===== src/rtl/divrem_arbiter.sv =====
// divrem_arbiter: shares one divrem between NREQ requesters.
// Each slot buffers one {num, den} job. Jobs are issued to the divider in
// round-robin order. Each result comes back to its slot as a one-cycle pulse.
// A watchdog ends a WAIT that never completes and reports it as an error.
// The attached divrem is driven from the same rst, so both clear on one edge.
module divrem_arbiter #(
   parameter int WIDTH_LOG = 4,
   parameter int NREQ      = 2,
   parameter int TIMEOUT   = 64,
   localparam int WIDTH    = 1 << WIDTH_LOG
) (
   input  logic                  clk,
   input  logic                  rst,
   input  logic [NREQ-1:0]       req_valid,
   output logic [NREQ-1:0]       req_ready,
   input  logic [NREQ*WIDTH-1:0] req_num,
   input  logic [NREQ*WIDTH-1:0] req_den,
   output logic [NREQ-1:0]       resp_valid,
   output logic [WIDTH-1:0]      resp_rem,
   output logic                  resp_error,
   output logic                  timeout_seen,
   output logic                  div_go,
   output logic [WIDTH-1:0]      div_num,
   output logic [WIDTH-1:0]      div_den,
   input  logic                  div_ready,
   input  logic                  div_error,
   input  logic [WIDTH-1:0]      div_rem
);

   localparam int         GW      = (NREQ > 1) ? $clog2(NREQ) : 1;
   localparam logic [7:0] WD_LAST = 8'(TIMEOUT - 1);

   typedef enum logic [1:0] {S_IDLE, S_SETTLE, S_WAIT, S_FLUSH} state_t;

   state_t            state_q, state_n;
   logic [NREQ-1:0]   pending_q, pending_n;
   logic [NREQ-1:0]   accept;
   logic [GW-1:0]     grant_q, grant_n;
   logic [GW-1:0]     last_grant_q, last_grant_n;
   logic [7:0]        wd_cnt_q, wd_cnt_n;
   logic [WIDTH-1:0]  num_buf [NREQ];
   logic [WIDTH-1:0]  den_buf [NREQ];
   logic [GW-1:0]     pick, cand;
   logic              pick_found;
   logic [NREQ-1:0]   grant_onehot;

   logic              div_go_n;
   logic [WIDTH-1:0]  div_num_n, div_den_n, resp_rem_n;
   logic [NREQ-1:0]   resp_valid_n;
   logic              resp_error_n, timeout_seen_n;

   assign accept       = req_valid & req_ready;
   assign grant_onehot = NREQ'(1) << grant_q;

   // Round-robin search: first pending slot after the last one served
   always_comb begin
      pick       = last_grant_q;
      pick_found = 1'b0;
      cand       = '0;
      for (int k = 1; k <= NREQ; k++) begin
         cand = GW'((int'(last_grant_q) + k) % NREQ);
         if (!pick_found && pending_q[cand]) begin
            pick       = cand;
            pick_found = 1'b1;
         end
      end
   end

   // Next-state and next-output logic; every output is registered below
   always_comb begin
      state_n        = state_q;
      grant_n        = grant_q;
      last_grant_n   = last_grant_q;
      wd_cnt_n       = wd_cnt_q;
      div_go_n       = 1'b0;
      div_num_n      = div_num;
      div_den_n      = div_den;
      resp_valid_n   = '0;
      resp_rem_n     = resp_rem;
      resp_error_n   = resp_error;
      timeout_seen_n = timeout_seen;
      case (state_q)
         S_IDLE: begin
            if (pick_found) begin
               grant_n   = pick;
               div_num_n = num_buf[pick];
               div_den_n = den_buf[pick];
               div_go_n  = 1'b1;
               state_n   = S_SETTLE;
            end
         end
         S_SETTLE: begin
            wd_cnt_n = '0;
            state_n  = S_WAIT;
         end
         S_WAIT: begin
            if (div_error) begin
               resp_valid_n = grant_onehot;
               resp_error_n = 1'b1;
               resp_rem_n   = '0;
               last_grant_n = grant_q;
               state_n      = S_IDLE;
            end else if (div_ready) begin
               resp_valid_n = grant_onehot;
               resp_error_n = 1'b0;
               resp_rem_n   = div_rem;
               last_grant_n = grant_q;
               state_n      = S_IDLE;
            end else if (wd_cnt_q == WD_LAST) begin
               resp_valid_n   = grant_onehot;
               resp_error_n   = 1'b1;
               resp_rem_n     = '0;
               timeout_seen_n = 1'b1;
               state_n        = S_FLUSH;
            end else if (wd_cnt_q != 8'hFF) begin
               wd_cnt_n = wd_cnt_q + 8'd1;
            end
         end
         S_FLUSH: begin
            if (div_ready || div_error) begin
               last_grant_n = grant_q;
               state_n      = S_IDLE;
            end
         end
         default: begin
            div_go_n       = 1'bx;
            div_num_n      = 'x;
            div_den_n      = 'x;
            resp_valid_n   = 'x;
            resp_rem_n     = 'x;
            resp_error_n   = 1'bx;
            timeout_seen_n = 1'bx;
            state_n        = S_IDLE;
         end
      endcase
      pending_n = (pending_q | accept) & ~resp_valid_n;
   end

   // Control and output registers. req_ready drops on accept and rises only
   // one cycle after the response pulse, so a slot can't re-accept during it.
   always_ff @(posedge clk) begin
      if (!rst) begin
         state_q      <= S_IDLE;
         pending_q    <= '0;
         req_ready    <= '1;
         grant_q      <= '0;
         last_grant_q <= GW'(NREQ - 1);
         wd_cnt_q     <= '0;
         div_go       <= 1'b0;
         div_num      <= '0;
         div_den      <= '0;
         resp_valid   <= '0;
         resp_rem     <= '0;
         resp_error   <= 1'b0;
         timeout_seen <= 1'b0;
      end else begin
         state_q      <= state_n;
         pending_q    <= pending_n;
         req_ready    <= ~(pending_q | accept);
         grant_q      <= grant_n;
         last_grant_q <= last_grant_n;
         wd_cnt_q     <= wd_cnt_n;
         div_go       <= div_go_n;
         div_num      <= div_num_n;
         div_den      <= div_den_n;
         resp_valid   <= resp_valid_n;
         resp_rem     <= resp_rem_n;
         resp_error   <= resp_error_n;
         timeout_seen <= timeout_seen_n;
      end
   end

   // Per-slot operand buffers, loaded on each handshake
   always_ff @(posedge clk) begin
      if (!rst) begin
         for (int i = 0; i < NREQ; i++) begin
            num_buf[i] <= '0;
            den_buf[i] <= '0;
         end
      end else begin
         for (int i = 0; i < NREQ; i++) begin
            if (accept[i]) begin
               num_buf[i] <= req_num[i*WIDTH +: WIDTH];
               den_buf[i] <= req_den[i*WIDTH +: WIDTH];
            end
         end
      end
   end

   // Simulation sanity checks on the strobes and control inputs
   a_resp_onehot : assert property (@(posedge clk) disable iff (!rst) $onehot0(resp_valid));
   a_go_settle   : assert property (@(posedge clk) disable iff (!rst) div_go |-> state_q == S_SETTLE);
   a_no_x        : assert property (@(posedge clk) !$isunknown({rst, clk}));

endmodule


===== config.mk =====
export PLATFORM = asap7
export DESIGN_NAME = divrem_arbiter
export DESIGN_NICKNAME = d
export VERILOG_FILES = /design/src/rtl/divrem_arbiter.sv
export SDC_FILE = /design/constraint.sdc
export NUM_CORES = 1
export LEC_CHECK = 0
export ABC_AREA = 1
export ABC_CLOCK_PERIOD_IN_PS = 360
export BUFFER_PORTS_ARGS = -buffer_cell BUFx2_ASAP7_75t_R
export CORE_ASPECT_RATIO = 1.1
export CORE_MARGIN = 2
export CORE_UTILIZATION = 50
export CORNER = TC
export CTS_CLUSTER_DIAMETER = 40
export DETAILED_ROUTE_END_ITERATION = 6
export PLACE_DENSITY = 0.75
export SYNTH_ARGS = -nofsm -noshare
export SYNTH_HDL_FRONTEND = slang
export SYNTH_SLANG_ARGS = --single-unit

===== constraint.sdc =====
# times in ps, capacitances in fF
create_clock -name clk -period 360 [get_ports clk]
set_clock_uncertainty 5 [all_clocks]
set_input_delay 54 -clock clk [delete_from_list [all_inputs] [get_ports clk]]
set_output_delay 54 -clock clk [all_outputs]
set_load 0.5 [all_outputs]

After elaboration in Yosys (flattened, before gate mapping)

Memory sizes are Yosys's and may differ from the RTL's. A register that Yosys moved wholly into a read port is not among the register bits.
Cells that the tools add are included.

Add/sub/neg operators: 3
$mul: 0
Divide/modulo/power cells: 0
Order comparisons: 2
Equal/unequal tests: 13
Shifts and indexed selects: 1
Multiplexer cells: 45
Bitwise logic cells: 11
Reduce and logical (&&, ||, !) cells: 16

Operators with widths:

| cell                | number |
|---|---|
| $mux 16             | 7 |
| $mux 8              | 4 |
| $mux 1              | 22 |
| $mux 2              | 9 |
| $pmux 8 s2          | 1 |
| $ne 2x2->1 const B  | 6 |
| $add 8x1->8 const B | 1 |
| $eq 8x6->1 const B  | 1 |
| $ne 8x8->1 const B  | 1 |
| $pmux 2 s4          | 1 |
| $reduce_and 2->1    | 3 |
| $reduce_and 3->1    | 2 |
| $reduce_and 5->1    | 1 |
| $and 2x2->2         | 2 |
| $eq 2x2->1 const B  | 2 |
| $lt 1x2->1 const B  | 2 |
| $ne 4x4->1 const B  | 1 |
| $not 2->2           | 2 |
| $or 1x1->1          | 4 |
| $reduce_and 4->1    | 1 |
| $reduce_bool 2->1   | 2 |
| $logic_not 1->1     | 3 |
| $ne 3x3->1 const B  | 1 |
| $reduce_bool 3->1   | 1 |
| other kinds (9)     | 11 |

Flip-flop bits (word level): 37
Latch bits: 0
Bits in writable memories: 64
ROM bits: 0
Bits of input ports: 86
Output and inout port bits: 55
Logic and storage cells: 104
Memories: 2

Memories:

| memory  | depth | bits a word | rd ports | clocked after memory_dff | write ports | RTL line | RTL |
|---|---|---|---|---|---|---|---|
| den_buf | 2     | 16          | 1        | 1                        | 2           | 42       | `logic [WIDTH-1:0] den_buf [NREQ];` |
| num_buf | 2     | 16          | 1        | 1                        | 2           | 41       | `logic [WIDTH-1:0] num_buf [NREQ];` |

Logic depth before layout (Yosys ltp)

Gate-level depths: netlist of the first run.

Depth after elaboration: 9
Mapped depth: 8

Least setup slack after synthesis of the first run

Ideal clock, no wire load.

Path kind: reg-to-reg
Start: register wd_cnt_q[0]
End: register wd_cnt_q[5]
Library setup time: 20.4 ps
Arrival time: 232.9 ps
Required time: 334.6 ps
Setup slack: 101.8 ps
Stages on the path, launching flop included: 7
Path buffers: 0
Cell sequence: DFFHQNx1 -> NOR2x2 -> NAND2x2 -> OAI21x1 -> OAI21x1 -> AOI21x1 -> NOR2x2

Longest elaborated chain between the ends: 6
Elaborated cells on any way between the ends: 11
Those cells by class: add/sub: 1; eq/ne: 4; mux: 5; reduce/logical: 1

Ends and longest elaborated chain:

| item                     | RTL line | RTL |
|---|---|---|
| start: declaration       | 40       | `logic [7:0] wd_cnt_q, wd_cnt_n;` |
| start signal: assignment | 162      | `wd_cnt_q <= wd_cnt_n;` |
| $add 8x1->8              | 116      | `wd_cnt_n = wd_cnt_q + 8'd1;` |
| $mux 8                   | 115      | `end else if (wd_cnt_q != 8'hFF) begin` |
| $mux 8                   | 109      | `end else if (wd_cnt_q == WD_LAST) begin` |
| $mux 8                   | 103      | `end else if (div_ready) begin` |
| $mux 8                   | 97       | `if (div_error) begin` |
| $pmux 8 s2               | 82       | `case (state_q)` |

Several ways; a longest one is shown, not always the timed one. The select of a mux whose other input is x is not followed.
A chain may end at the register's enable or synchronous reset.

Worst setup path after layout of the first run

Start: register wd_cnt_q[0]
End: register resp_error

Longest elaborated chain between the ends: 3

Ends and longest elaborated chain:

| item                               | RTL line | RTL |
|---|---|---|
| $eq 8x6->1                         | 109      |  |
| $reduce_bool 3->1 (no source line) | --       |  |
| $reduce_and 2->1 (no source line)  | --       |  |
| end signal: assignment             | 168      | `resp_error <= resp_error_n;` |
| end: declaration                   | 20       | `output logic resp_error,` |

No other way between the ends.

==> metrics.txt, run 1 <==
status complete, no violations; Synth Warn # 1; Worst R2R Path Depth 5; Seq pwr share 39.1%; syn_nets between 700 and 800; Post-Syn Area per Cell 0.131 sq um; CORE AREA 167 sq um; Commonest cells post-synth 135 x INVx1, 133 x DFFHQNx1, 71 x OA21x2; largest family of logic cells by synthesized area compound AO/OA/AOI/OAI gates; WL/cell between 1.5 and 2 um; cts bufs inserted 17; delay-heaviest family, CP simple AND/OR/NAND/NOR gates; share of cells above drive strength 1 40.7%; post-route setup slack 63.6 ps; post-synthesis adder-cell area fraction 0%; row count 50; Initial Util 51.1%; Die W 16.5 um; DPL Wire Length 1.36 mm; Clock Tree Buf Depth 2; Power Internal 0.00105 W; Synth area leaders DFFHQNx1 45%, AO22x1 9.8%, OA21x2 8.5%; H-tree depth 4; most instantiated library cell after synthesis INVx1; Crit Reg-Reg Endpoint resp_error$_SDFFE_PN0P_; Critical-path top delay cell DFFHQNx1; switching share of total power 29.0%; Overall Global Routing Usage 7.94%; WP data required between 400 and 500 ps; IO Port Bufs 140; sequential area share after synthesis 45.5%; Post-route DRC 0; Critical Path Start wd_cnt_q[0]$_SDFFE_PN0P_; Yosys top cell area share a little under half; area grow syn2layout 26.1%; Combinational Power Share a little under a third; max_cap viols 0; Slew Viols, Final 0; asr flop ratio synth 0%; height of the die ~18 um; drt total wl between 1.5 and 2 mm; NetSw approximately 0.00043 W; final net count 951; delay of the slowest cell on the worst path between 70 and 80 ps; RSZ-0062 raised after global routing no; Die ar. 291 sq um; Clock Power Share 30.5%; Final setup viols 0; vias in the first global route 6051; Worst Path Max Fanout 17; pwr/cell area 13700 nW/um^2; WS Path Type flip-flop to flip-flop; simple logic cell fraction of the synthesized area 13.7%; worst r2r src wd_cnt_q[0]$_SDFFE_PN0P_; Top-Level Pins 141; XOR/XNOR Fraction of Synth Area 0.564%; remaining global-route overflow 0; ANT cells 0; Pre-Repair DR Iteration Count 4; Root Buffer BUFx4; CP bufs+invs 0; CP arrival 367 ps; dominant cell type by area after synthesis DFFHQNx1; Fmax achieved 3370 MHz; min cycle time layout around 300 ps; Worst path most repeated cell OA21x2; clk slew on worst S/H paths 14 ps; static leakage 93.1 nW; total setup buffers inserted after CTS 0; reg2reg setup slack 64 ps; Synth Instances roughly 650; DR vias between 6000 and 7000; critical-path cell list NOR2x2 -> NAND2x2 -> OA21x2 -> NOR2x1 -> OA21x2; post-synthesis compound-gate area fraction 29.2%; final setup TNS 0 ps; Tcrit/Tclk final approximately 82%; Critical Path Sink Type flip-flop; peak supply drop 4.35 mV; Final ANT Viol Nets 0; synthesized area 85.3 sq um; Least-Margin Pin Slew 125 ps; HP Class input pin to flip-flop; Clock Latency Late Sink 82 ps; pre-CTS WS 66.9 ps; Core Util, Final between 60% and 70%; Crit path depth 5; Top FF cell, synth DFFHQNx1; TritonCTS clock tree done; first-pass GRT wire length 3.00 mm; DR iter-0 viols 91; count of clock tree sinks 133; CP startpoint kind flip-flop; Final Hold Viols 0; relative slew slack 60.8%; synth unique cells 25; largest net degree at the start of global routing 35; worst setup path end resp_error$_SDFFE_PN0P_; #FFs+latches synth 133; placer congestion estimate 0.572; Avg Vias per Cell 6.38
-- how the worst min path moves through the flow --
stage / startpoint / end / slack (ps) / cells after the start
floorplan: grant_q$_SDFFE_PN0P_ / pending_q[0]$_SDFF_PN0_ / 50 / 1
global placement: grant_q$_SDFFE_PN0P_ / pending_q[0]$_SDFF_PN0_ / 53 / 1
detailed placement: grant_q$_SDFFE_PN0P_ / pending_q[0]$_SDFF_PN0_ / 53 / 1
CTS: req_num[7] / num_buf[0][7]$_SDFFCE_PN0P_ / 2 / 3
global route: req_num[23] / num_buf[1][7]$_SDFFCE_PN0P_ / 0.6 / 3
finish: req_den[5] / den_buf[0][5]$_SDFFCE_PN0P_ / 6 / 3
-- stage by stage --
step / cell area, sq um / total power [W] / cells / hold slack, ps
finish: 108 / 0.00148 / 974 / 5.74
global route: 108 / 0.00152 / 974 / 0.568
CTS: 108 / 0.00149 / 974 / 1.69
detailed placement: 96.6 / 0.00103 / 866 / 53.4
global placement: 96.6 / 0.00102 / 866 / 53.3
floorplan: 85.3 / 0.000931 / 652 / 49.7
-- worst register-to-register path, stage by stage, from the launching register on --
cell,delay [ps]
DFFHQNx1,73
NOR2x2,31
NAND2x2,34
OA21x2,66
NOR2x1,49
OA21x2,33
-- placed cells by master, fill, tap and decap left out --
cell type	n
AO22x1	64
OA21x2	71
NAND3x1	16
XNOR2x2	1
BUFx10	17
AND3x1	7
BUFx4f	3
NAND2x2	2
AOI21x1	30
AO21x1	37
OAI21x1	22
BUFx4	1
NOR3x1	1
OR3x1	1
NAND2x1	19
BUFx24	2
AND2x2	7
BUFx6f	3
NOR2x2	7
INVx3	2
INVx1	135
BUFx2	224
NOR2x1	51
DFFHQNx1	133
XOR2x2	2
AND4x1	2
BUFx3	11
INVx2	3
-- kinds of logic (layout without fill, tap and decap cells) --
family	after synthesis	count (layout)
AOI/OAI and AO/OA	224	224
and+or+nand+nor	113	113
DFF	133	133
buffers and inverters	179	401
xor gates and xnor gates	3	3
-- power groups by stage --
stage	sequential [W]	clock, W	combinational [W]
6_report	0.000578	0.000451	0.000449
5_1_grt	0.000581	0.000467	0.000474
4_1_cts	0.000579	0.000454	0.000453
3_5_place_dp	0.000592	0	0.000436
3_3_place_gp	0.000591	0	0.000432
2_1_floorplan	0.000586	0	0.000345
-- cell type report --
cell class,count,area [sq um]
fill,815,59.4
clock buffer,27,5.09
multi-input combinational,340,37.1
timing repair buffer,234,17.4
tap,100,2.92
clock inverter,1,0.0729
sequential,133,38.8
inverter,139,6.15
-- state kept, by name (all words and copies together) (netlist names), 2 cells and up --
signal / cells
pending_q: 2
div_num: 16
resp_valid: 2
state_q: 2
num_buf: 32
div_den: 16
den_buf: 32
resp_rem: 16
wd_cnt_q: 8
req_ready: 2
-- routing by layer --
metal	vias to the layer above	GRT usage (%)	wire length, um
M7	-	0	0
M1	2527	-	-
M6	2	0	0
M5	4	3.45	115
M2	3201	16.7	694
M4	112	4.29	251
M3	366	14.8	824
-- timing repair --
item	CTS	global route
resized for setup	0	0
hold buffers	80	0
endpoints found under the hold margin	80	0
endpoints found under the setup margin	0	0
(Power assumes the default switching activity.)
==> run 2, diff against run 1 <==
ABC_AREA = 0   (was 1)
ABC_CLOCK_PERIOD_IN_PS = 290   (was 360)
PLACE_DENSITY = 0.76   (was 0.75)
clock period = 290 ps   (was 360 ps; I/O delays follow)
==> run 2 against run 1 <==
  * Core utilization up 5.0 points
  * Synthesized cell count down 5.1%
  * Cell area up 0.27%
  * Global-route usage up 0.41 points
  * Largest power group unchanged
==> metrics.txt, run 2 <==
Die W 16.1 um; Yosys top cell area share 48.5%; cts bufs inserted 17; remaining global-route overflow 0; largest family of logic cells by synthesized area compound AO/OA/AOI/OAI gates; WP data required 361 ps; synthesized area roughly 80 sq um; #FFs+latches synth about 130; RSZ-0062 raised after global routing no; status complete, no violations; share of cells above drive strength 1 45.7%; XOR/XNOR Fraction of Synth Area less than 1%; asr flop ratio synth 0%; Slew Viols, Final 0; Core Util, Final roughly 69%; Pre-Repair DR Iteration Count 5; Clock Latency Late Sink 83 ps; Post-route DRC 0; Combinational Power Share between 10% and 20%; Synth Instances 619; DPL Wire Length 1.26 mm; pre-CTS WS ~7.7 ps; relative slew slack a little under 60%; ANT cells 0; syn_nets 705; WS Path Type flip-flop to flip-flop; static leakage 97.0 nW; commonest non-fill, non-tap cell in the layout BUFx2; switching share of total power 24.8%; max_cap viols 0; Critical-path top delay cell DFFHQNx1; Die ar. 277 sq um; critical-path cell list OR4x1 -> OR4x2 -> AOI211x1 -> BUFx6f -> NOR2x1 -> OA21x2; Synth area leaders DFFHQNx1 49%, AO22x1 11%, INVx1 7.4%; post-CTS sizing 0; height of the die 17.3 um; commonest non-fill, non-tap cells in the layout 288 x BUFx2, 136 x INVx1, 133 x DFFHQNx1; most instantiated library cell after synthesis INVx1; H-tree depth 4; reg2reg setup slack ~15 ps; CORE AREA 155 sq um; Root Buffer BUFx4; Seq pwr share 42.6%; Clock Power Share about two fifths; Final ANT Viol Nets 0; post-synthesis adder-cell area fraction 0%; placer congestion estimate 0.563; drt total wl about 1.9 mm; WL/cell 1.90 um; area grow syn2layout 35.0%; sequential area share after synthesis approximately half; Synth Warn # 1; Initial Util about half; Least-Margin Pin Slew 132 ps; synth unique cells 25; post-synthesis compound-gate area fraction about a quarter; post-route setup slack 14.9 ps; Top FF cell, synth DFFHQNx1; Largest regs den_buf: 32 flops, num_buf: 32 flops; Power Internal 0.00116 W; Tcrit/Tclk final 94.9%; area of the multi-input gates roughly 32 sq um; TritonCTS clock tree done; Overall Global Routing Usage 8.35%; min cycle time layout 275 ps; Worst Path Max Fanout 21; Clock Tree Buf Depth 2; Tot Pwr 0.00154 W; Avg Vias per Cell 6.29; NetSw 0.000382 W; Final Hold Viols 0; vias in the first global route 6137; CP arrival approximately 350 ps; largest net degree at the start of global routing 65; CP startpoint kind flip-flop; count of clock tree sinks between 100 and 150; Top-Level Pins around 140; DR iter-0 viols 136; HP Class input pin to flip-flop; DR vias 6337; Critical Path Sink Type flip-flop; delay of the slowest cell on the worst path 61 ps; clk slew on worst S/H paths 15 ps; first-pass GRT wire length ~3.0 mm; final net count 985; IO Port Bufs 140; Fmax achieved roughly 3600 MHz; Post-Syn Area per Cell 0.129 sq um; register area 38.8 sq um; simple logic cell fraction of the synthesized area approximately 15%; dominant cell type by area after synthesis DFFHQNx1; # fillers roughly 710; Commonest cells post-synth 136 x INVx1, 133 x DFFHQNx1, 65 x AO22x1; pwr/cell area approximately 14000 nW/um^2; row count 48; peak supply drop a little over 5 mV; final setup TNS 0 ps; Final setup viols 0
run 2: through the flow:
stage,std cells,hold WS (ps),area [sq um]
after floorplan,619,47.6,79.9
after global placement,830,58.4,91.4
after detailed placement,830,58.4,91.4
after CTS,1006,4.79,108
after global routing,1008,4.76,108
final,1008,8.20,108
run 2: critical path, delay by kind of cell, from the launching register on:
family	cells	cell delay [ps]
buffers and inverters	1	34
and+or+nand+nor	3	117
DFF	1	61
AOI/OAI and AO/OA	2	45
run 2: power by group through the flow:
stage	registers, W	clock network, W	logic (W)
2_1_floorplan	0.000669	0	0.000182
3_3_place_gp	0.000672	0	0.000246
3_5_place_dp	0.000672	0	0.000248
4_1_cts	0.000657	0.000605	0.000282
5_1_grt	0.000658	0.000623	0.000299
6_report	0.000656	0.000602	0.000283
run 2: area by class of cell:
class / instances / share of cell area, %
Tap cell: 96 / 2.60
Timing Repair Buffer: 299 / 20.7
Inverter: 136 / 5.52
Clock inverter: 3 / 0.230
Sequential cell: 133 / 36.0
Clock buffer: 29 / 5.10
Multi-Input combinational cell: 312 / 29.9
run 2: timing repair:
action,in CTS,in global routing
setup buffers,0,2
endpoints found under the hold margin,80,0
hold buffers,144,0
setup endpoints to repair,0,11
run 2: final timing paths:
check / startpoint / endpoint / cells after the start
max: wd_cnt_q[2]$_SDFFE_PN0P_ / resp_rem[2]$_SDFFE_PN0P_ / 6
min: div_ready / state_q[1]$_SDFFE_PN0P_ / 4
max reg2reg: wd_cnt_q[2]$_SDFFE_PN0P_ / resp_rem[2]$_SDFFE_PN0P_ / 6
min reg2reg: grant_q$_SDFFE_PN0P_ / pending_q[0]$_SDFF_PN0_ / 1
run 2: per-layer routing:
metal,global-route usage [%],wire length (um)
M3,16.5,898
M7,0,0
M4,4.01,219
M2,17.1,701
M5,3.12,91
M6,0,0
run 2: cell families after synthesis:
group	Yosys count
AOI/OAI and AO/OA	174
xor gates and xnor gates	1
buffers and inverters	174
DFF	133
and+or+nand+nor	137
==> run 3, diff against run 2 <==
ABC_CLOCK_PERIOD_IN_PS = 270   (was 290)
CORE_MARGIN = 1   (was 2)
clock period = 270 ps   (was 290 ps; I/O delays follow)
==> run 3 against run 2 <==
  * Register-to-register slack got worse by 9.6 ps
  * Sequential cell count is the same
  * Clock power grew 13%
  * Sequential share of layout area shrank 0.35 points
  * Via count is 0.27% lower
  * Critical endpoint is now resp_rem[4]$_SDFFE_PN0P_
==> metrics.txt, run 3 (synthesis results as in run 2) <==
status complete, no violations; M3 wire length approximately 830 um; clk slew on worst S/H paths 16 ps; critical-path cell list OR4x1 -> OR4x2 -> AOI211x1 -> BUFx10 -> NOR2x1 -> OA21x2; Tcrit/Tclk final 98.1%; Avg Vias per Cell between 6 and 7; row count 48; Final setup viols 0; placer congestion estimate 0.569; Overall Global Routing Usage between 10% and 20%; Placed Cells incl. Taps 834; commonest non-fill, non-tap cells in the layout 286 x BUFx2, 136 x INVx1, 133 x DFFHQNx1; DPL Wire Length 1.09 mm; commonest non-fill, non-tap cell in the layout BUFx2; drt total wl between 1.5 and 2 mm; Top-Level Pins 141; M2 Wirelength approximately 650 um; cts bufs inserted 17; remaining global-route overflow 0; Finished Cell Area 109 sq um; max_cap viols 0; share of cells above drive strength 1 46.0%; M4 Wirelength 198 um; # fillers 667; Largest regs den_buf: 32 flops, num_buf: 32 flops; Non-Filler Instances 1013; H-tree depth 4; RSZ-0062 raised after global routing yes; WS Path Type flip-flop to flip-flop; largest net degree at the start of global routing 59; Post-DP Area 91.9 sq um; IO Port Bufs 140; ANT cells 0; area grow syn2layout 36.3%; HP Class input pin to flip-flop; Final Hold Viols 0; min cycle time layout 265 ps; final net count 990; DR iter-0 viols 100; pre-CTS WS 6.45 ps; DR vias 6320; Die ar. 214 sq um; height of the die 15.3 um; Worst Path Max Fanout 21; Final ANT Viol Nets 0; relative slew slack 67.8%; CORE AREA between 150 and 200 sq um; Pre-Repair DR Iteration Count 4; delay of the slowest cell on the worst path 57 ps; WL/cell 1.74 um; Critical-path top delay cell DFFHQNx1; CP arrival 337 ps; count of clock tree sinks 133; first-pass GRT wire length 2.85 mm; Die W ~14 um; pwr/cell area 15500 nW/um^2; Root Buffer BUFx4; post-route setup slack 5.26 ps; Initial Util 51.4%; Clock Tree Buf Depth 2; peak supply drop 4.61 mV; static leakage between 90 and 100 nW; CP startpoint kind flip-flop; hold_ws 7.17 ps; vias in the first global route 6200; Slew Viols, Final 0; Post-route DRC 0; Clock Latency Late Sink 83 ps; Fmax achieved 3780 MHz; TritonCTS clock tree done; WP data required 342 ps; Least-Margin Pin Slew slightly above 100 ps; Critical Path Sink Type flip-flop; reg2reg setup slack 5 ps
[run 3: worst max-delay path, delay by kind of cell (launching register included)]
family	cells	cell delay (ps)
simple gates	3	111
flops	1	57
compound gates	2	45
buf+inv	1	33
[run 3: metrics by stage]
step | util [%] | setup TNS [ps] | total power [W]
detailed placement | 59.1 | 0 | 0.000989
global route | 70.1 | -0.244 | 0.00173
global placement | 59.1 | 0 | 0.000987
CTS | 70.0 | 0 | 0.00169
finish | 70.1 | 0 | 0.00169
floorplan | - | -10.7 | 0.000914
[run 3: power by group]
part | total, W | switching, W | internal, W | leakage [nW]
Clock | 0.000679 | 0.000260 | 0.000419 | 8.88
Combinational | 0.000306 | 0.000147 | 0.000159 | 60.1
Sequential | 0.000704 | 0.0000341 | 0.000670 | 29.7
Total | 0.00169 | 0.000441 | 0.00125 | 98.6
[run 3: layout make-up]
cell class                 count  area, sq um  share of cell area (%)
clock buffer                  22         5.09                    4.67
clock inverter                10         1.12                    1.03
inverter                     136         5.95                    5.46
multi-input combinational    312         32.3                    29.6
sequential                   133         38.8                    35.6
tap                           96         2.80                    2.57
timing repair buffer         304         22.9                    21.0
[run 3: final timing paths]
check,start,to,cells past startpoint
worst max-delay path,wd_cnt_q[0]$_SDFFE_PN0P_,resp_rem[4]$_SDFFE_PN0P_,6
worst min-delay path,div_error,state_q[1]$_SDFFE_PN0P_,4
worst max register to register,wd_cnt_q[0]$_SDFFE_PN0P_,resp_rem[4]$_SDFFE_PN0P_,6
worst min register to register,num_buf[1][14]$_SDFFCE_PN0P_,num_buf[1][14]$_SDFFCE_PN0P_,2
[run 3: per-layer routing]
metal / GRT usage [%] / vias to the layer above / share of wire, %
M7: 0 / - / 0
M6: 0 / 0 / 0
M5: 3.62 / 0 / 4.4
M4: 4.13 / 85 / 11
M3: 20.5 / 407 / 47
M2: 22.2 / 3250 / 37
M1: - / 2578 / -
[run 3: timing repair]
action / CTS / global route
gates resized for setup: 0 / 1
endpoints found under the hold margin: 82 / 1
setup buffers: 0 / 1
setup endpoints to repair: 0 / 5
hold buffers: 145 / 1
